**src/rtl/sau_mul_sequencer.sv**
```systemverilog
// sau_mul_sequencer: digit-serial signed multiplier controller.
// One shift-add unit (sau) supplies sample*1..sample*8. The sequencer walks
// the coefficient magnitude in base-8 digits, MSB first, and accumulates one
// selected multiple per cycle. It applies the coefficient sign when the last
// digit is added.

// sau: combinational shift-add unit; out[k] = x*(k+1) for k = 0..7.
module sau #(
   parameter int WIDTH = 20
) (
   input  logic signed [WIDTH-1:0] x,
   output logic signed [WIDTH+2:0] out [8]
);

   logic signed [WIDTH+2:0] x1, x2, x4, x8;

   // Build every multiple from shifted copies of the sample and one add or subtract each.
   always_comb begin
      x1     = {{3{x[WIDTH-1]}}, x};
      x2     = x1 <<< 1;
      x4     = x1 <<< 2;
      x8     = x1 <<< 3;
      out[0] = x1;
      out[1] = x2;
      out[2] = x2 + x1;
      out[3] = x4;
      out[4] = x4 + x1;
      out[5] = x4 + x2;
      out[6] = x8 - x1;
      out[7] = x8;
   end

endmodule

module sau_mul_sequencer #(
   parameter int WIDTH  = 20,
   parameter int COEF_W = 8
) (
   input  logic                             clk,
   input  logic                             rst_n,
   input  logic                             in_valid,
   output logic                             in_ready,
   input  logic signed [WIDTH-1:0]          in_sample,
   input  logic signed [COEF_W-1:0]         in_coef,
   output logic                             out_valid,
   input  logic                             out_ready,
   output logic signed [WIDTH+COEF_W-1:0]   out_data
);

   localparam int NDIG  = (COEF_W + 2) / 3;
   localparam int OUT_W = WIDTH + COEF_W;
   localparam int ACC_W = OUT_W + 1;
   localparam int CNT_W = (NDIG > 1) ? $clog2(NDIG) : 1;
   localparam int TW    = WIDTH + 3;

   typedef enum logic [1:0] {IDLE, CALC, DONE} state_t;

   state_t                   state, nstate;
   logic signed [WIDTH-1:0]  smp_p0;
   logic [COEF_W-1:0]        mag_p0;
   logic                     neg_p0;
   logic signed [ACC_W-1:0]  acc;
   logic [CNT_W-1:0]         cnt;

   logic signed [TW-1:0]     sau_out [8];
   logic [3*NDIG-1:0]        mag_ext;
   logic [3*NDIG-1:0]        mag_sh;
   logic [2:0]               dig;
   logic [2:0]               sel;
   logic signed [ACC_W-1:0]  term;
   logic signed [ACC_W-1:0]  acc_nxt;
   logic [COEF_W-1:0]        mag_in;

   // The product fits OUT_W even after negation, so dropping the top
   // accumulator bit only removes a copy of the sign.
   function automatic logic signed [OUT_W-1:0] sign_trunc(input logic signed [ACC_W-1:0] v,
                                                          input logic neg);
      logic signed [ACC_W-1:0] r;
      r = neg ? -v : v;
      return r[OUT_W-1:0];
   endfunction

   sau #(.WIDTH(WIDTH)) u_sau (
      .x   (smp_p0),
      .out (sau_out)
   );

   // Digit select and shift-accumulate; a zero digit contributes nothing.
   always_comb begin
      mag_ext = (3*NDIG)'(mag_p0);
      mag_sh  = mag_ext >> (3 * cnt);
      dig     = mag_sh[2:0];
      sel     = dig - 3'd1;
      term    = '0;
      if (dig != 3'd0)
         term = {{(ACC_W-TW){sau_out[sel][TW-1]}}, sau_out[sel]};
      acc_nxt = (acc <<< 3) + term;
      mag_in  = in_coef[COEF_W-1] ? $unsigned(-in_coef) : $unsigned(in_coef);
   end

   assign in_ready  = rst_n && (state == IDLE);
   assign out_valid = (state == DONE);

   // State register.
   always_ff @(posedge clk or negedge rst_n) begin
      if (!rst_n) state <= IDLE;
      else        state <= nstate;
   end

   // Next-state logic.
   always_comb begin
      nstate = state;
      case (state)
         IDLE:    if (in_valid)         nstate = CALC;
         CALC:    if (cnt == '0)        nstate = DONE;
         DONE:    if (out_ready)        nstate = IDLE;
         default:                       nstate = IDLE;
      endcase
   end

   // Operand capture, digit accumulation and result register.
   always_ff @(posedge clk or negedge rst_n) begin
      if (!rst_n) begin
         smp_p0   <= '0;
         mag_p0   <= '0;
         neg_p0   <= 1'b0;
         acc      <= '0;
         cnt      <= '0;
         out_data <= '0;
      end else begin
         case (state)
            IDLE: begin
               if (in_valid) begin
                  smp_p0 <= in_sample;
                  mag_p0 <= mag_in;
                  neg_p0 <= in_coef[COEF_W-1];
                  acc    <= '0;
                  cnt    <= CNT_W'(NDIG - 1);
               end
            end
            CALC: begin
               acc <= acc_nxt;
               if (cnt == '0) out_data <= sign_trunc(acc_nxt, neg_p0);
               else           cnt      <= cnt - 1'b1;
            end
            default: ;
         endcase
      end
   end

endmodule

```
**config.mk**
```make
export PLATFORM = asap7
export DESIGN_NAME = sau_mul_sequencer
export DESIGN_NICKNAME = d
export VERILOG_FILES = /design/src/rtl/sau_mul_sequencer.sv
export SDC_FILE = /design/constraint.sdc
export NUM_CORES = 1
export LEC_CHECK = 0
export ABC_AREA = 1
export BUFFER_PORTS_ARGS = -buffer_cell BUFx4_ASAP7_75t_R
export CORE_ASPECT_RATIO = 0.75
export CORE_MARGIN = 2
export CORE_UTILIZATION = 35
export CORNER = WC
export CTS_CLUSTER_SIZE = 40
export DETAILED_ROUTE_END_ITERATION = 6
export HOLD_SLACK_MARGIN = 6.0
export REMOVE_ABC_BUFFERS = 1
export SLEW_MARGIN = 30
export SYNTH_ARGS = -nofsm -noshare
export SYNTH_HDL_FRONTEND = slang
export SYNTH_HIERARCHICAL = 1
export SYNTH_MINIMUM_KEEP_SIZE = 0
export SYNTH_SLANG_ARGS = --single-unit
```
**constraint.sdc**
```tcl
# times in ps, capacitances in fF
create_clock -name clk -period 1080 [get_ports clk]
set_clock_uncertainty 10 [all_clocks]
set_input_delay 216 -clock clk [delete_from_list [all_inputs] [get_ports clk]]
set_output_delay 216 -clock clk [all_outputs]
set_load 1 [all_outputs]
```
**asap7_excerpts/config.mk**
```make
# From asap7/config.mk (excerpt)
# A value set with ?= is a default, which the design's own settings replace.
export DONT_USE_CELLS          = *x1p*_ASAP7* *xp*_ASAP7*
export DONT_USE_CELLS          += SDF* ICG*
export IO_PLACER_H             ?= M4
export IO_PLACER_V             ?= M5
export PLACE_DENSITY ?= 0.60
export MIN_ROUTING_LAYER       ?= M2
export MIN_CLK_ROUTING_LAYER   ?= M4
export MAX_ROUTING_LAYER       ?= M7
```
**asap7_excerpts/tech.lef**
```lef
# From asap7/lef/asap7_tech_1x_201209.lef (excerpt)
LAYER M2
  TYPE ROUTING ;
  DIRECTION HORIZONTAL ;
  WIDTH 0.018 ;
  PITCH 0.045 0.036 ;
END M2
LAYER M3
  TYPE ROUTING ;
  DIRECTION VERTICAL ;
  PITCH 0.036 ;
  WIDTH 0.018 ;
END M3
LAYER M4
  TYPE ROUTING ;
  DIRECTION HORIZONTAL ;
  PITCH 0.048 ;
  WIDTH 0.024 ;
END M4
LAYER M5
  TYPE ROUTING ;
  DIRECTION VERTICAL ;
  PITCH 0.048 ;
  WIDTH 0.024 ;
END M5
LAYER M6
  TYPE ROUTING ;
  DIRECTION HORIZONTAL ;
  PITCH 0.064 ;
  WIDTH 0.032 ;
END M6
LAYER M7
  TYPE ROUTING ;
  DIRECTION VERTICAL ;
  PITCH 0.064 ;
  WIDTH 0.032 ;
  TYPE ROUTING ;
  DIRECTION VERTICAL ;
END M7
# From asap7/lef/asap7sc7p5t_28_R_1x_220121a.lef (excerpt)
SITE asap7sc7p5t
  CLASS CORE ;
  SIZE 0.054 BY 0.270 ;
END asap7sc7p5t
```
**asap7_excerpts/setRC.tcl**
```tcl
# From asap7/setRC.tcl (excerpt)
# kohm/um and fF/um, for estimates until the routed wires are extracted.
set_layer_rc -layer M2 -resistance 4.62311E-02 -capacitance 1.84542E-01
set_layer_rc -layer M3 -resistance 3.63251E-02 -capacitance 1.53955E-01
set_layer_rc -layer M4 -resistance 2.03083E-02 -capacitance 1.89434E-01
set_layer_rc -layer M5 -resistance 1.93005E-02 -capacitance 1.71593E-01
set_layer_rc -layer M6 -resistance 1.18619E-02 -capacitance 1.76146E-01
set_layer_rc -layer M7 -resistance 1.25311E-02 -capacitance 1.47030E-01
set_wire_rc -signal -resistance 3.23151E-02 -capacitance 1.73323E-01
set_wire_rc -clock -resistance 5.13971E-02 -capacitance 1.44549E-01
```
**asap7_excerpts/cells.lib**
```liberty
/* Excerpt of the cell library that the flow read, with its values unchanged. Cells: for some kinds
   of gate, the type with the most instances after synthesis of the first run. Some cells of the
   worst setup path after synthesis of the first run are included. Delay tables are given for some
   arcs of that path. All files have the units and conditions of the first. Everything else is left
   out. */
/* asap7/lib/NLDM/asap7sc7p5t_INVBUF_RVT_SS_nldm_220122.lib.gz */
library (asap7sc7p5t_INVBUF_RVT_SS_nldm_211120) {
  delay_model : table_lookup;
  capacitive_load_unit (1,ff);
  leakage_power_unit : "1pW";
  time_unit : "1ps";
  voltage_unit : "1V";
  nom_temperature : 100;
  nom_voltage : 0.63;
  operating_conditions (PVT_0P63V_100C) {
    process : 1;
    temperature : 100;
    voltage : 0.63;
  }
  lu_table_template (delay_template_7x7_x1) {
    variable_1 : input_net_transition;
    variable_2 : total_output_net_capacitance;
  }
  cell (INVx1_ASAP7_75t_R) {
    area : 0.04374;
    leakage_power () {
      value : 707.158;
    }
    pin (Y) {
      direction : output;
      function : "!A";
    }
    pin (A) {
      direction : input;
      capacitance : 0.578766;
      rise_capacitance : 0.578766;
      fall_capacitance : 0.578112;
    }
  }
  cell (INVx2_ASAP7_75t_R) {
    area : 0.05832;
    pin (Y) {
      direction : output;
      function : "!A";
      timing () {
        related_pin : "A";
        timing_sense : negative_unate;
        timing_type : combinational;
        cell_fall (delay_template_7x7_x1) {
          index_1 ("5, 10, 20, 40, 80, 160, 320");
          index_2 ("1.44, 2.88, 5.76, 11.52, 23.04, 46.08, 92.16");
          values ( \
            "7.64839, 11.1772, 18.1694, 32.1173, 59.9632, 115.725, 227.122", \
            "9.46342, 13.0007, 20.0403, 33.9318, 61.8148, 117.44, 228.859", \
            "12.669, 16.7959, 23.8112, 37.7325, 65.6073, 121.241, 232.515", \
            "17.0873, 22.8326, 31.5101, 45.5291, 73.4547, 129.268, 240.304", \
            "23.0666, 31.2309, 43.3065, 60.842, 88.9141, 143.928, 254.577", \
            "31.041, 42.288, 59.2652, 84.1483, 119.386, 175.811, 286.956", \
            "41.5641, 57.5085, 81.2322, 115.708, 165.692, 236.708, 349.171" \
          );
        }
      }
    }
    pin (A) {
      direction : input;
      capacitance : 1.10936;
      rise_capacitance : 1.10936;
      fall_capacitance : 1.10765;
    }
  }
}
/* asap7/lib/NLDM/asap7sc7p5t_OA_RVT_SS_nldm_211120.lib.gz */
library (asap7sc7p5t_OA_RVT_SS_nldm_211120) {
  cell (OAI21x1_ASAP7_75t_R) {
    area : 0.11664;
    leakage_power () {
      value : 1909.21;
    }
    pin (Y) {
      direction : output;
      function : "(!A1 * !A2) + (!B)";
    }
    pin (A1) {
      direction : input;
      capacitance : 1.02824;
      rise_capacitance : 1.02824;
      fall_capacitance : 1.01848;
    }
    pin (A2) {
      direction : input;
      capacitance : 0.874367;
      rise_capacitance : 0.874367;
      fall_capacitance : 0.872499;
    }
    pin (B) {
      direction : input;
      capacitance : 1.16756;
      rise_capacitance : 1.16664;
      fall_capacitance : 1.16756;
    }
  }
}
/* asap7/lib/NLDM/asap7sc7p5t_SIMPLE_RVT_SS_nldm_211120.lib.gz */
library (asap7sc7p5t_SIMPLE_RVT_SS_nldm_211120) {
  lu_table_template (delay_template_7x7_x1) {
    variable_1 : input_net_transition;
    variable_2 : total_output_net_capacitance;
  }
  cell (NAND2x1_ASAP7_75t_R) {
    area : 0.08748;
    pin (Y) {
      direction : output;
      function : "(!A) + (!B)";
      timing () {
        related_pin : "A";
        timing_sense : negative_unate;
        timing_type : combinational;
        cell_fall (delay_template_7x7_x1) {
          index_1 ("5, 10, 20, 40, 80, 160, 320");
          index_2 ("0.72, 1.44, 2.88, 5.76, 11.52, 23.04, 46.08");
          values ( \
            "10.402, 13.6025, 19.934, 32.554, 57.7606, 108.158, 208.919", \
            "12.0322, 15.2586, 21.6163, 34.2424, 59.4611, 109.865, 210.637", \
            "14.6827, 18.1063, 24.5065, 37.1576, 62.3612, 112.783, 213.525", \
            "18.3263, 22.4295, 29.7093, 42.6, 67.7948, 118.3, 218.948", \
            "23.3257, 28.7459, 37.6811, 52.6073, 78.271, 128.941, 229.611", \
            "28.8695, 36.6375, 48.7152, 67.6634, 98.083, 150.588, 250.867", \
            "33.6787, 45.0014, 62.3365, 88.6727, 127.749, 188.975, 294.827" \
          );
        }
      }
    }
    pin (A) {
      direction : input;
      capacitance : 0.924899;
      rise_capacitance : 0.924899;
      fall_capacitance : 0.89242;
    }
    pin (B) {
      direction : input;
      capacitance : 0.924444;
      rise_capacitance : 0.924352;
      fall_capacitance : 0.924444;
    }
  }
  cell (NOR2x1_ASAP7_75t_R) {
    area : 0.08748;
    leakage_power () {
      value : 1352.53;
    }
    pin (Y) {
      direction : output;
      function : "(!A * !B)";
    }
    pin (A) {
      direction : input;
      capacitance : 0.940205;
      rise_capacitance : 0.913092;
      fall_capacitance : 0.940205;
    }
    pin (B) {
      direction : input;
      capacitance : 0.955654;
      rise_capacitance : 0.955654;
      fall_capacitance : 0.953931;
    }
  }
}
```
# Word-level counts from Yosys, hierarchy flattened
# Index checks and enable logic that the tools add are counted.
[totals]
reg_bits = 86
out_inout_bits = 30
in_bits = 32
[op_classes]
mux = 15
n_bitwise = 1
shifts = 1
n_eq_ne = 6
addsub = 9
multipliers = 1
n_reduce_logical = 10
n_lt_le_gt_ge = 1
[ops]
columns = ["operator", "n"]
rows = [
  ["binary-select mux 23 bit (select 3 bit)", 1],
  ["two-way mux 28 bit", 2],
  ["one-hot mux 25 bit (2 select lines)", 1],
  ["two-way mux 23 bit", 2],
  ["adder 28 bit", 1],
  ["negator 28 bit", 1],
  ["two-way mux 25 bit", 1],
  ["adder 22 x 20 -> 23 bit", 1],
  ["adder 22 x 21 -> 23 bit", 1],
  ["subtractor 23 x 20 -> 23 bit", 1],
  ["adder 21 x 20 -> 22 bit", 1],
  ["two-way mux 2 bit", 5],
  ["two-way mux 8 bit", 1],
  ["negator 8 bit", 1],
  ["right shift 8 x 4 -> 3 bit", 1],
  ["inequality test 2 bit (second input constant)", 3],
  ["one-hot mux 2 bit (3 select lines)", 1],
  ["AND reduction 2 bit", 3],
  ["AND reduction 3 bit", 2],
  [">= comparator 4 bit (second input constant)", 1],
  ["logical NOT 2 bit", 2],
  ["multiplier 2 x 2 -> 4 bit (first input constant)", 1],
  ["NOT 3 -> 4 bit", 1],
  ["one-hot mux 2 bit (2 select lines)", 1],
  ["other kinds (8)", 8],
]

# Logic depth before layout (Yosys ltp)
# Gate-level depths: netlist of the first run.
[logic_depth]
word_depth = 11
ltp_mapped = 32

# Modules after synthesis
# The synthesis of the first run kept the hierarchy.
[modules_own_cells]
columns = ["mod", "instances", "area_per_inst_um2", "cells_per_inst", "seq_area_each_um2"]
rows = [
  ["sau_mul_sequencer", 1, 133.903, 1132, 32.601],
  ["sau", 1, 68.774, 688, 0.000],
]

# Least setup slack after synthesis of the first run
# OpenSTA, ideal clock, no wires.
[synth_path]
path_kind = "flip-flop to flip-flop"
startpoint = "reg smp_p0[4]"
endpoint = "reg out_data[23]"
path_stages_with_launch = 30
required_ps = 1031.0
path_slack_ps = 18.7
n_path_buf = 2
t_arrival_ps = 1012.3
period_less_slack_ps = 1061.3
path_cell_list = "DFFASRHQNx1 > INVx1 > BUFx12f > XOR2x1 > NAND2x1 > OAI21x1 > AOI21x1 > OAI21x1 > XOR2x2 > BUFx2 > INVx1 > AOI21x1 > NOR2x1 > NOR2x1 > OAI21x1 > NAND3x1 > NAND2x2 > NOR2x2 > NAND2x2 > AOI21x1 > INVx2 > NAND2x1 > XOR2x2 > INVx2 > NOR2x2 > NAND3x1 > OAI21x1 > NAND3x1 > XOR2x1 > OAI21x1"
[synth_rtl]
columns = ["item", "line", "source"]
rows = [
  ["start, declared", "59", "logic signed [WIDTH-1:0] smp_p0;"],
  ["start signal, assigned", "134", "smp_p0 <= in_sample;"],
  ["end signal, assigned", "143", "if (cnt == '0) out_data <= sign_trunc(acc_nxt, neg_p0);"],
  ["end, declared", "47", "output logic signed [WIDTH+COEF_W-1:0] out_data"],
]

# Cells and area after synthesis of the first run, for the excerpt's cell types
[synth_cells_by_type]
columns = ["cell", "n", "area_um2"]
rows = [
  ["INVx1", 252, 11.022],
  ["NOR2x1", 222, 19.421],
  ["OAI21x1", 178, 20.762],
  ["NAND2x1", 160, 13.997],
  ["INVx2", 25, 1.458],
  ["types not in the excerpt (40)", 983, 136.017],
  ["all cells", 1820, 202.677],
]

# Slew, load and delay along the worst setup path after synthesis of the first run
# OpenSTA, ideal clock, no wires.
[synth_path_start]
path_kind = "flip-flop to flip-flop"
launch_clk_at_ps = 0.0
[synth_path_arcs]
columns = ["cell", "arc", "edge_in_out", "input_transition_ps", "fanout", "load_cap_fF", "arc_delay_ps", "out_arrival_ps"]
rows = [
  ["DFFASRHQNx1", "CLK->QN", "rise->fall", 0.0, 2, 1.52, 88.6, 88.6],
  ["INVx1", "A->Y", "fall->rise", 45.7, 8, 8.10, 72.4, 161.0],
  ["BUFx12f", "A->Y", "rise->rise", 120.3, 10, 9.76, 51.5, 212.6],
  ["XOR2x1", "A->Y", "rise->rise", 22.9, 3, 3.00, 46.3, 258.9],
  ["NAND2x1", "A->Y", "rise->fall", 62.4, 1, 0.87, 22.2, 281.0],
  ["OAI21x1", "A2->Y", "fall->rise", 20.0, 2, 1.67, 25.0, 306.0],
  ["AOI21x1", "A2->Y", "rise->fall", 37.3, 3, 2.59, 27.5, 333.5],
  ["OAI21x1", "A2->Y", "fall->rise", 34.8, 3, 2.55, 34.4, 367.9],
  ["XOR2x2", "A->Y", "rise->fall", 50.1, 2, 1.08, 49.6, 417.6],
  ["BUFx2", "A->Y", "fall->fall", 17.1, 1, 0.58, 29.1, 446.7],
  ["INVx1", "A->Y", "fall->rise", 10.8, 1, 1.07, 14.3, 461.0],
  ["AOI21x1", "B->Y", "rise->fall", 19.4, 2, 1.96, 19.0, 480.0],
  ["(+6 left out)", "n/a", "n/a", "n/a", "n/a", "n/a", "n/a", "n/a"],
  ["NAND2x2", "A->Y", "fall->rise", 35.0, 2, 1.98, 27.2, 685.2],
  ["AOI21x1", "B->Y", "rise->fall", 29.5, 2, 1.98, 22.4, 707.6],
  ["INVx2", "A->Y", "fall->rise", 33.0, 2, 1.81, 19.1, 726.7],
  ["NAND2x1", "B->Y", "rise->fall", 22.0, 1, 0.85, 14.7, 741.4],
  ["XOR2x2", "A->Y", "fall->rise", 15.7, 3, 2.54, 55.6, 797.1],
  ["INVx2", "A->Y", "rise->fall", 27.5, 2, 2.82, 18.8, 815.9],
  ["NOR2x2", "B->Y", "fall->rise", 19.9, 2, 2.96, 21.7, 837.7],
  ["NAND3x1", "B->Y", "rise->fall", 29.8, 2, 1.80, 23.0, 860.7],
  ["OAI21x1", "A2->Y", "fall->rise", 31.9, 6, 6.44, 58.4, 919.1],
  ["NAND3x1", "A->Y", "rise->fall", 101.9, 1, 1.39, 30.2, 949.3],
  ["XOR2x1", "A->Y", "fall->fall", 38.7, 1, 0.87, 43.6, 992.9],
  ["OAI21x1", "A2->Y", "fall->rise", 28.6, 1, 0.53, 19.4, 1012.3],
]
[synth_path_end]
t_arrival_ps = 1012.3
required_ps = 1031.0
path_slack_ps = 18.7

==> results of run 1 <==
## through the flow
| stage | std cells | cell area [um^2] | util [%] | TNS [ps] | setup slack, ps |
|---|---|---|---|---|---|
| after floorplan | 1701 | 188.5 | - | -10294 | -392.2 |
| after global placement | 2021 | 206.5 | 36.47 | -95.45 | -15.60 |
| after detailed placement | 2021 | 206.5 | 36.47 | -146.3 | -23.07 |
| after CTS | 2040 | 209.3 | 36.96 | 0 | 0.09770 |
| after global routing | 2132 | 219.0 | 38.68 | -11.10 | -4.150 |
| final | 2132 | 219.0 | 38.68 | 0 | 35.50 |
## routing by layer
metal  vias up  GRT usage (%)  routed length, um
M2        8130          17.64               1972
M3         582          12.14               1972
M6           0              0                  0
M5           0          1.261                 95
M7           -              0                  0
M4          53          1.495                337
M1        5709              -                  -
## cell type report
cell class	count	share of cell area, %
Multi-Input combinational cell	1245	63.99
Sequential cell	86	14.88
Timing Repair Buffer	224	9.759
Inverter	279	5.925
Tap cell	191	2.543
Tie cell	91	1.817
Clock buffer	12	0.9253
Clock inverter	4	0.1598
## cells in the final DEF (no fill, tap or decap), types with 35 or more instances in the layout
master,count
XNOR2x2_ASAP7_75t_R,35
OA21x2_ASAP7_75t_R,53
AOI21x1_ASAP7_75t_R,143
XOR2x2_ASAP7_75t_R,101
NOR2x1_ASAP7_75t_R,220
AO21x1_ASAP7_75t_R,102
TIEHIx1_ASAP7_75t_R,86
BUFx2_ASAP7_75t_R,104
INVx2_ASAP7_75t_R,37
BUFx4_ASAP7_75t_R,61
OAI21x1_ASAP7_75t_R,178
AND2x2_ASAP7_75t_R,54
DFFASRHQNx1_ASAP7_75t_R,86
NAND2x1_ASAP7_75t_R,149
INVx1_ASAP7_75t_R,237
## registers in the layout, summed over array words and instances, names as in the netlist
signal and count:
acc 25, cnt 2, smp_p0 20, neg_p0 1, state 2, mag_p0 8
out_data 28
## worst max-delay path, delay by kind of cell (launching register included)
kind	cells	cell delay, ps
AO/OA/AOI/OAI	8	286
flip-flops	1	106
XOR/XNOR	4	201
buffers and inverters	8	225
AND/OR/NAND/NOR	8	178
## timing repair
item / in CTS / in global routing
setup buffers: 3 / 84
gates cloned: 0 / 1
resized for setup: 6 / 45
endpoints found under the setup margin: 11 / 11
pin swaps: 4 / 60
## worst max-delay path by stage
| stage | start | end | slack (ps) |
|---|---|---|---|
| after floorplan | cnt[0]$_DFFE_PN0P_ | out_data[21]$_DFFE_PN0P_ | -392 |
| after global placement | smp_p0[4]$_DFFE_PN0P_ | out_data[20]$_DFFE_PN0P_ | -16 |
| after detailed placement | smp_p0[0]$_DFFE_PN0P_ | out_data[16]$_DFFE_PN0P_ | -23 |
| after CTS | smp_p0[2]$_DFFE_PN0P_ | out_data[27]$_DFFE_PN0P_ | 0.1 |
| after global routing | smp_p0[3]$_DFFE_PN0P_ | out_data[19]$_DFFE_PN0P_ | -4 |
| final | smp_p0[2]$_DFFE_PN0P_ | out_data[19]$_DFFE_PN0P_ | 35 |
==> impl_metrics.py, run 1 <==
metrics = {
    "cts": {
        "tritoncts_num_sinks": 86,
        "ctsRootBufferMaster": "BUFx8_ASAP7_75t_R",
        "tritoncts_clock_tree": "built",
        "cts-root-to-sink-buffers": 2,
        "h-tree-depth": 3,
        "clk_pin_slew_ps": 27,
        "clkLatencyLatePin_ps": 85,
        "cts_hold_buffers": 0,
        "number_of_cts_inserted_buffers": 9,
    },
    "timing": {
        "max_freq_mhz": 957.4,
        "slew_headroom_pct": 32.40,
        "final_min_period_over_clock_period_pct": 96.71,
        "worstMarginPinSlew_ps": 216.3,
        "finalCriticalPeriod_ps": 1045,
        "finalSetupViolCount": 0,
        "whs_ps": 71.39,
        "finalHoldViolations": 0,
        "finalMaxSlewViolations": 0,
    },
    "setup_path": {
        "slowest_cell_on_crit_path": "DFFASRHQNx1_ASAP7_75t_R",
        "crit_top_cell": "AOI21x1_ASAP7_75t_R",
        "critical_path_required_ps": 1125,
        "maximum_fanout_along_the_worst_path": 6,
        "worst_r2r_end": "out_data[19]$_DFFE_PN0P_",
        "slowest_delay_ps": 106,
        "r2r-start": "smp_p0[2]$_DFFE_PN0P_",
        "setup.worst_path.class": "register to register",
        "worst-r2r-cell-count": 28,
        "worst_setup_path_start_kind": "register",
        "type_of_destination_of_the_critical_path": "register",
        "regToRegSetupSlack_ps": 35,
        "crit_arrival_ps": 1089,
    },
    "floorplan": {
        "die-height_um": 24.76,
        "dieArea_um2": 784.2,
        "fp-row-count": 76,
        "floorplan.initialDensity_pct": 35.51,
        "num_ports": 62,
        "floorplan.die.width_um": 31.68,
        "coreArea_um2": 566.2,
    },
    "grt": {
        "first_pass_grt_wire_length_um": 6797,
        "globalRouteOverflowTotal": 0,
        "grt_pass1_vias": 12720,
        "grt_start_max_net_pins": 59,
        "combined_global_route_utilization_of_all_metal_layers_pct": 6.666,
    },
    "place": {
        "io_buffers": 61,
        "detailedPlacementHpwl_um": 3593,
        "gp_congestion": 0.5883,
    },
    "worst_hold_path": {
        "holdPathStages": 1,
        "timing.hold.worst.start": "out_data[20]$_DFFE_PN0P_",
        "hold_path_end": "out_data[20]$_DFFE_PN0P_",
        "worst_hold_path_type": "register to register",
    },
    "layout": {
        "final_nets": 1970,
        "area_delta_synth_final_pct": 8.926,
        "multi_input_comb_area_um2": 140.1,
        "fillerInstances": 2907,
        "final-seq-area_um2": 32.60,
        "drive_gt1_share_pct": 31.48,
        "antenna_cells": 0,
    },
    "detailed_routing": {
        "routed-via-count": 14470,
        "detail_routed_via_count_per_cell": 6.789,
        "detailedRoute.firstPassIterationCount": 4,
        "drt_first_iter_violations": 269,
        "drt.antenna.violating_nets": 0,
        "wl_um": 4378,
        "route.detailed.drc": 0,
        "post_drt_wl_per_cell_um": 2.053,
    },
    "yosys": {
        "yosysWarnings": 33,
        "syn_avg_cell_area_um2": 0.1118,
        "netlist_area_um2": 201.1,
        "synthesized_instance_count": 1798,
    },
    "job": {
        "drv_cap": 0,
    },
    "status": {
        "status": "finished clean",
    },
}
Power of run 1 is left out: the tool's default activity adds up to more than one toggle a clock period on the data nets, which glitch-free logic cannot reach.
==> inputs of run 2 (changes only) <==
BUFFER_PORTS_ARGS = -buffer_cell BUFx2_ASAP7_75t_R   (was -buffer_cell BUFx4_ASAP7_75t_R)
==> run 2 against run 1 <==
Net effect:
- global-route usage hardly changed
- register-to-register slack worse by 5 ps
- final area is 0.89% lower
- maximum frequency is 0.44% lower
- critical path depth is 2 lower
- die area stayed put
- first-iteration DRC count is 17% lower
- critical path type unchanged
- sequential cell count stayed put
- worst setup slack worse by 4.6 ps
- routed wire length is 0.41% lower
- worst hold slack better by 1.2 ps
==> impl_metrics.py, run 2 (same netlist as run 1, synthesis figures left out) <==
metrics = {
    "layout": {
        "mostFrequentLayoutCells": "237 x INVx1_ASAP7_75t_R, 219 x NOR2x1_ASAP7_75t_R, 178 x OAI21x1_ASAP7_75t_R, 153 x NAND2x1_ASAP7_75t_R, 152 x BUFx2_ASAP7_75t_R",
        "area_delta_synth_final_pct": 7.962,
        "registers.top_by_ff_count": "out_data",
        "largest_register_ff_count": 28,
        "antenna_cells": 0,
        "final_nets": 1964,
        "mostFrequentLayoutCell": "INVx1_ASAP7_75t_R",
        "biggestRegsByFlops": "out_data x28, acc x25, smp_p0 x20",
        "drive_gt1_share_pct": 31.16,
    },
    "setup_path": {
        "type_of_destination_of_the_critical_path": "register",
        "setup.worst_path.class": "register to register",
        "maximum_fanout_along_the_worst_path": 6,
        "cp_startpoint": "smp_p0[4]$_DFFE_PN0P_",
        "worst_setup_path_start_kind": "register",
        "critical_path_required_ps": 1125,
        "r2r-start": "smp_p0[4]$_DFFE_PN0P_",
        "crit_arrival_ps": 1094,
        "regToRegSetupSlack_ps": 31,
    },
    "cts": {
        "clkLatencyLatePin_ps": 86,
        "tritoncts_num_sinks": 86,
        "clk_pin_slew_ps": 29,
        "ctsRootBufferMaster": "BUFx8_ASAP7_75t_R",
        "cts_hold_buffers": 0,
        "cts-root-to-sink-buffers": 2,
        "number_of_cts_inserted_buffers": 9,
        "h-tree-depth": 3,
        "tritoncts_clock_tree": "built",
    },
    "detailed_routing": {
        "dr_wl_m3_um": 1989,
        "detailroute.wirelength.m4_um": 298,
        "drt_first_iter_violations": 222,
        "wl_um": 4360,
        "detailedRoute.firstPassIterationCount": 4,
        "drt.antenna.violating_nets": 0,
        "routed-via-count": 14370,
        "route.detailed.drc": 0,
        "detail_routed_via_count_per_cell": 6.757,
        "m2_length_um": 1980,
        "post_drt_wl_per_cell_um": 2.051,
    },
    "place": {
        "detailedPlacementHpwl_um": 3595,
        "gp_congestion": 0.5898,
        "io_buffers": 61,
    },
    "grt": {
        "first_pass_grt_wire_length_um": 6762,
        "grt_pass1_vias": 12780,
        "grt_start_max_net_pins": 53,
        "combined_global_route_utilization_of_all_metal_layers_pct": 6.647,
        "globalRouteOverflowTotal": 0,
    },
    "floorplan": {
        "coreArea_um2": 566.2,
        "fp-row-count": 76,
        "floorplan.die.width_um": 31.68,
        "dieArea_um2": 784.2,
        "die-height_um": 24.76,
        "floorplan.initialDensity_pct": 35.51,
        "num_ports": 62,
    },
    "timing": {
        "finalHoldViolations": 0,
        "max_freq_mhz": 953.2,
        "finalSetupViolCount": 0,
        "finalMaxSlewViolations": 0,
        "worstMarginPinSlew_ps": 221.8,
        "setup_total_negative_slack_ps": 0,
        "final_min_period_over_clock_period_pct": 97.14,
        "slew_headroom_pct": 30.68,
        "finalCriticalPeriod_ps": 1049,
    },
    "worst_hold_path": {
        "worst_hold_path_type": "register to register",
        "timing.hold.worst.start": "out_data[20]$_DFFE_PN0P_",
    },
    "status": {
        "status": "finished clean",
    },
    "job": {
        "drv_cap": 0,
    },
}
[run 2: metal layers]
layer  track usage (%)  vias to the layer above  share of wire, %
M1                   -                     5701                 -
M2               17.52                     8029                45
M3               12.31                      577                46
M4               1.373                       58               6.8
M5               1.175                        0               2.1
M6                   0                        0                 0
M7                   0                        -                 0
[run 2: through the flow]
step / utilization (%) / setup WS, ps / hold WS, ps / area, um^2 / cells
floorplan: - / -392.2 / 69.52 / 188.5 / 1701
global placement: 36.15 / -22.68 / 73.27 / 204.7 / 2014
detailed placement: 36.16 / -33.77 / 73.90 / 204.7 / 2014
CTS: 36.66 / 0.009215 / 73.80 / 207.6 / 2035
global route: 38.34 / -6.000 / 75.47 / 217.1 / 2126
finish: 38.34 / 30.85 / 72.56 / 217.1 / 2126
[run 2: cell type report]
| type | instances | area [um^2] |
|---|---|---|
| tie cells | 91 | 3.980 |
| well taps | 191 | 5.570 |
| clock inverters | 4 | 0.3645 |
| multi-input cells | 1245 | 140.0 |
| inverters | 279 | 12.96 |
| clock buffers | 12 | 1.997 |
| repair buffers | 218 | 19.62 |
| flip-flops and latches | 86 | 32.60 |
| fillers | 2867 | 349.1 |
[run 2: critical path, cell delays in order, from the launching register on]
cell and delay [ps]:
DFFASRHQNx1_ASAP7_75t_R 105, INVx2_ASAP7_75t_R 42, BUFx6f_ASAP7_75t_R 41, XNOR2x1_ASAP7_75t_R 37, INVx2_ASAP7_75t_R 17, OR2x2_ASAP7_75t_R 36, OAI21x1_ASAP7_75t_R 35, BUFx3_ASAP7_75t_R 38
XOR2x2_ASAP7_75t_R 41, OAI21x1_ASAP7_75t_R 22, AOI21x1_ASAP7_75t_R 22, OAI21x1_ASAP7_75t_R 44, NOR2x1_ASAP7_75t_R 38, OAI21x1_ASAP7_75t_R 42, INVx1_ASAP7_75t_R 34, AOI21x1_ASAP7_75t_R 42
AOI21x1_ASAP7_75t_R 32, INVx2_ASAP7_75t_R 22, NAND2x1_ASAP7_75t_R 16, XOR2x2_ASAP7_75t_R 58, INVx2_ASAP7_75t_R 20, NOR2x2_ASAP7_75t_R 24, NAND3x1_ASAP7_75t_R 23, OAI21x1_ASAP7_75t_R 64
BUFx6f_ASAP7_75t_R 47, XNOR2x1_ASAP7_75t_R 30, AO21x1_ASAP7_75t_R 29
[run 2: final timing paths]
| path | to | depth (start not counted) |
|---|---|---|
| min in group asynchronous | smp_p0[13]$_DFFE_PN0P_ | 1 |
| setup / recovery | out_data[19]$_DFFE_PN0P_ | 26 |
| hold reg to reg | out_data[20]$_DFFE_PN0P_ | 1 |
| max in group asynchronous | out_data[2]$_DFFE_PN0P_ | 4 |
| setup reg to reg | out_data[19]$_DFFE_PN0P_ | 26 |
| hold / removal | out_data[20]$_DFFE_PN0P_ | 1 |
[run 2: repair_timing]
item / 4_1_cts / 5_1_grt
endpoints found under the setup margin: 11 / 11
pin swaps: 3 / 46
resized for setup: 7 / 42
setup buffers: 5 / 85
hold endpoints to repair: 0 / 0
Power of run 2 is left out for the same reason.
==> inputs of run 3 (changes only) <==
RECOVER_POWER = 25   (was unset)
SKIP_LAST_GASP = 1   (was unset)
==> run 3 against run 2 <==
Net effect:
- sequential share of layout area barely moved
- global-route usage unchanged
- maximum frequency decreased by 0.12%
- final area hardly changed
- sequential cell count did not move
- routed wire length grew 0.11%
- first-iteration DRC count rose by 0.90%
- die area stayed put
==> impl_metrics.py, run 3 (same netlist as run 1, synthesis figures left out) <==
metrics = {
    "detailed_routing": {
        "wl_um": 4365,
        "routed-via-count": 14390,
        "detailedRoute.firstPassIterationCount": 4,
        "detail_routed_via_count_per_cell": 6.768,
        "drt.antenna.violating_nets": 0,
        "drt_first_iter_violations": 224,
        "post_drt_wl_per_cell_um": 2.053,
        "route.detailed.drc": 0,
    },
    "setup_path": {
        "r2r-start": "smp_p0[4]$_DFFE_PN0P_",
        "crit_arrival_ps": 1095,
        "regToRegSetupSlack_ps": 30,
        "crit_buf_inv": 8,
        "worst_setup_path_start_kind": "register",
        "maximum_fanout_along_the_worst_path": 6,
        "type_of_destination_of_the_critical_path": "register",
        "critical_path_required_ps": 1125,
        "critical_path.top_delay_family": "compound AO/OA/AOI/OAI gates",
        "worst_r2r_end": "out_data[19]$_DFFE_PN0P_",
        "slowest_delay_ps": 105,
        "crit_top_cell": "OAI21x1_ASAP7_75t_R",
        "slowest_cell_on_crit_path": "DFFASRHQNx1_ASAP7_75t_R",
        "setup.worst_path.class": "register to register",
        "worst-r2r-cell-count": 26,
    },
    "place": {
        "gp_congestion": 0.5898,
        "io_buffers": 61,
        "detailedPlacementHpwl_um": 3595,
    },
    "floorplan": {
        "coreArea_um2": 566.2,
        "fp-row-count": 76,
        "floorplan.initialDensity_pct": 35.51,
        "die-height_um": 24.76,
        "dieArea_um2": 784.2,
        "num_ports": 62,
        "floorplan.die.width_um": 31.68,
    },
    "cts": {
        "tritoncts_clock_tree": "built",
        "number_of_cts_inserted_buffers": 9,
        "h-tree-depth": 3,
        "tritoncts_num_sinks": 86,
        "clk_pin_slew_ps": 28,
        "cts-root-to-sink-buffers": 2,
        "ctsRootBufferMaster": "BUFx8_ASAP7_75t_R",
        "clkLatencyLatePin_ps": 86,
    },
    "timing": {
        "worstMarginPinSlew_ps": 221.8,
        "finalSetupViolCount": 0,
        "finalMaxSlewViolations": 0,
        "final_min_period_over_clock_period_pct": 97.26,
        "slew_headroom_pct": 30.69,
        "finalHoldViolations": 0,
        "max_freq_mhz": 952.0,
        "finalCriticalPeriod_ps": 1050,
    },
    "worst_hold_path": {
        "timing.hold.worst.start": "out_data[20]$_DFFE_PN0P_",
        "hold_path_end": "out_data[20]$_DFFE_PN0P_",
        "worst_hold_path_type": "register to register",
        "holdPathStages": 1,
    },
    "layout": {
        "mostFrequentLayoutCells": "237 x INVx1_ASAP7_75t_R, 219 x NOR2x1_ASAP7_75t_R, 178 x OAI21x1_ASAP7_75t_R, 154 x BUFx2_ASAP7_75t_R, 153 x NAND2x1_ASAP7_75t_R",
        "final_nets": 1964,
        "area_delta_synth_final_pct": 7.911,
        "antenna_cells": 0,
        "layout.core_utilization_pct": 38.32,
        "fillerInstances": 2868,
        "registers.top_by_ff_count": "out_data",
        "largest_register_ff_count": 28,
        "drive_gt1_share_pct": 31.16,
        "mostFrequentLayoutCell": "INVx1_ASAP7_75t_R",
        "biggestRegsByFlops": "out_data x28, acc x25, smp_p0 x20",
    },
    "grt": {
        "combined_global_route_utilization_of_all_metal_layers_pct": 6.647,
        "grt_pass1_vias": 12780,
        "first_pass_grt_wire_length_um": 6762,
        "globalRouteOverflowTotal": 0,
        "grt_start_max_net_pins": 53,
    },
    "status": {
        "status": "finished clean",
    },
    "job": {
        "drv_cap": 0,
    },
}
-- run 3: cell types whose count changed in the layout (fill, tap and decap cells not counted) --
cell                change
BUFx2_ASAP7_75t_R       +2
BUFx4_ASAP7_75t_R       -1
BUFx6f_ASAP7_75t_R      -1
-- run 3: routing by layer --
metal  vias up  track usage [%]  routed length (um)  part of all wire (%)
M7           -                0                   0                     0
M6           0                0                   0                     0
M5           0            1.175                  92                   2.1
M4          56            1.373                 289                   6.6
M3         562            12.31                1987                    46
M2        8070            17.52                1996                    46
M1        5700                -                   -                     -
-- run 3: layout make-up --
cell class / instances / area (um^2) / area share, %
inverter: 279 / 12.96 / 5.974
clock inverter: 4 / 0.3645 / 0.1680
tie: 91 / 3.980 / 1.834
tap: 191 / 5.570 / 2.567
sequential: 86 / 32.60 / 15.02
multi-input combinational: 1245 / 140.0 / 64.51
timing repair buffer: 218 / 19.52 / 8.997
clock buffer: 12 / 1.997 / 0.9206
-- run 3: how the worst max path moves through the flow --
stage	startpoint	to	slack, ps	cells past startpoint
after CTS	smp_p0[4]$_DFFE_PN0P_	out_data[21]$_DFFE_PN0P_	0.009	25
after detailed placement	cnt[0]$_DFFE_PN0P_	out_data[26]$_DFFE_PN0P_	-34	20
after global placement	cnt[0]$_DFFE_PN0P_	out_data[26]$_DFFE_PN0P_	-23	20
after floorplan	cnt[0]$_DFFE_PN0P_	out_data[21]$_DFFE_PN0P_	-392	22
after global routing	smp_p0[4]$_DFFE_PN0P_	out_data[27]$_DFFE_PN0P_	-6	27
final	smp_p0[4]$_DFFE_PN0P_	out_data[19]$_DFFE_PN0P_	30	26
-- run 3: metrics by stage --
step	area (um^2)	instances	setup TNS, ps	worst slack [ps]	hold WS (ps)
final	217.0	2126	0	29.63	72.64
after global routing	217.0	2126	-19.57	-6.000	75.47
after CTS	207.6	2035	0	0.009215	73.80
after detailed placement	204.7	2014	-235.3	-33.77	73.90
after floorplan	188.5	1701	-10294	-392.2	69.52
after global placement	204.7	2014	-119.5	-22.68	73.27
-- run 3: worst register-to-register path: stages, from the launching register on --
cell and delay, ps:
DFFASRHQNx1_ASAP7_75t_R 105, INVx2_ASAP7_75t_R 42, BUFx6f_ASAP7_75t_R 42, XNOR2x1_ASAP7_75t_R 39, INVx2_ASAP7_75t_R 17, OR2x2_ASAP7_75t_R 36, OAI21x1_ASAP7_75t_R 36, BUFx3_ASAP7_75t_R 39
XOR2x2_ASAP7_75t_R 42, OAI21x1_ASAP7_75t_R 22, AOI21x1_ASAP7_75t_R 22, OAI21x1_ASAP7_75t_R 44, NOR2x1_ASAP7_75t_R 38, OAI21x1_ASAP7_75t_R 42, INVx1_ASAP7_75t_R 35, AOI21x1_ASAP7_75t_R 43
AOI21x1_ASAP7_75t_R 33, INVx2_ASAP7_75t_R 22, NAND2x1_ASAP7_75t_R 16, XOR2x2_ASAP7_75t_R 58, INVx2_ASAP7_75t_R 20, NOR2x2_ASAP7_75t_R 24, NAND3x1_ASAP7_75t_R 24, OAI21x1_ASAP7_75t_R 64
BUFx6f_ASAP7_75t_R 47, XNOR2x1_ASAP7_75t_R 30, AO21x1_ASAP7_75t_R 29
-- run 3: what timing repair did --
item                                    CTS  global route
setup buffers                             5            85
endpoints found under the setup margin   11            11
gates cloned                              0             0
pin swaps                                 3            46
hold endpoints to repair                  0             0
hold buffers                              0             0
resized for setup                         7            42
Power of run 3 is left out for the same reason.
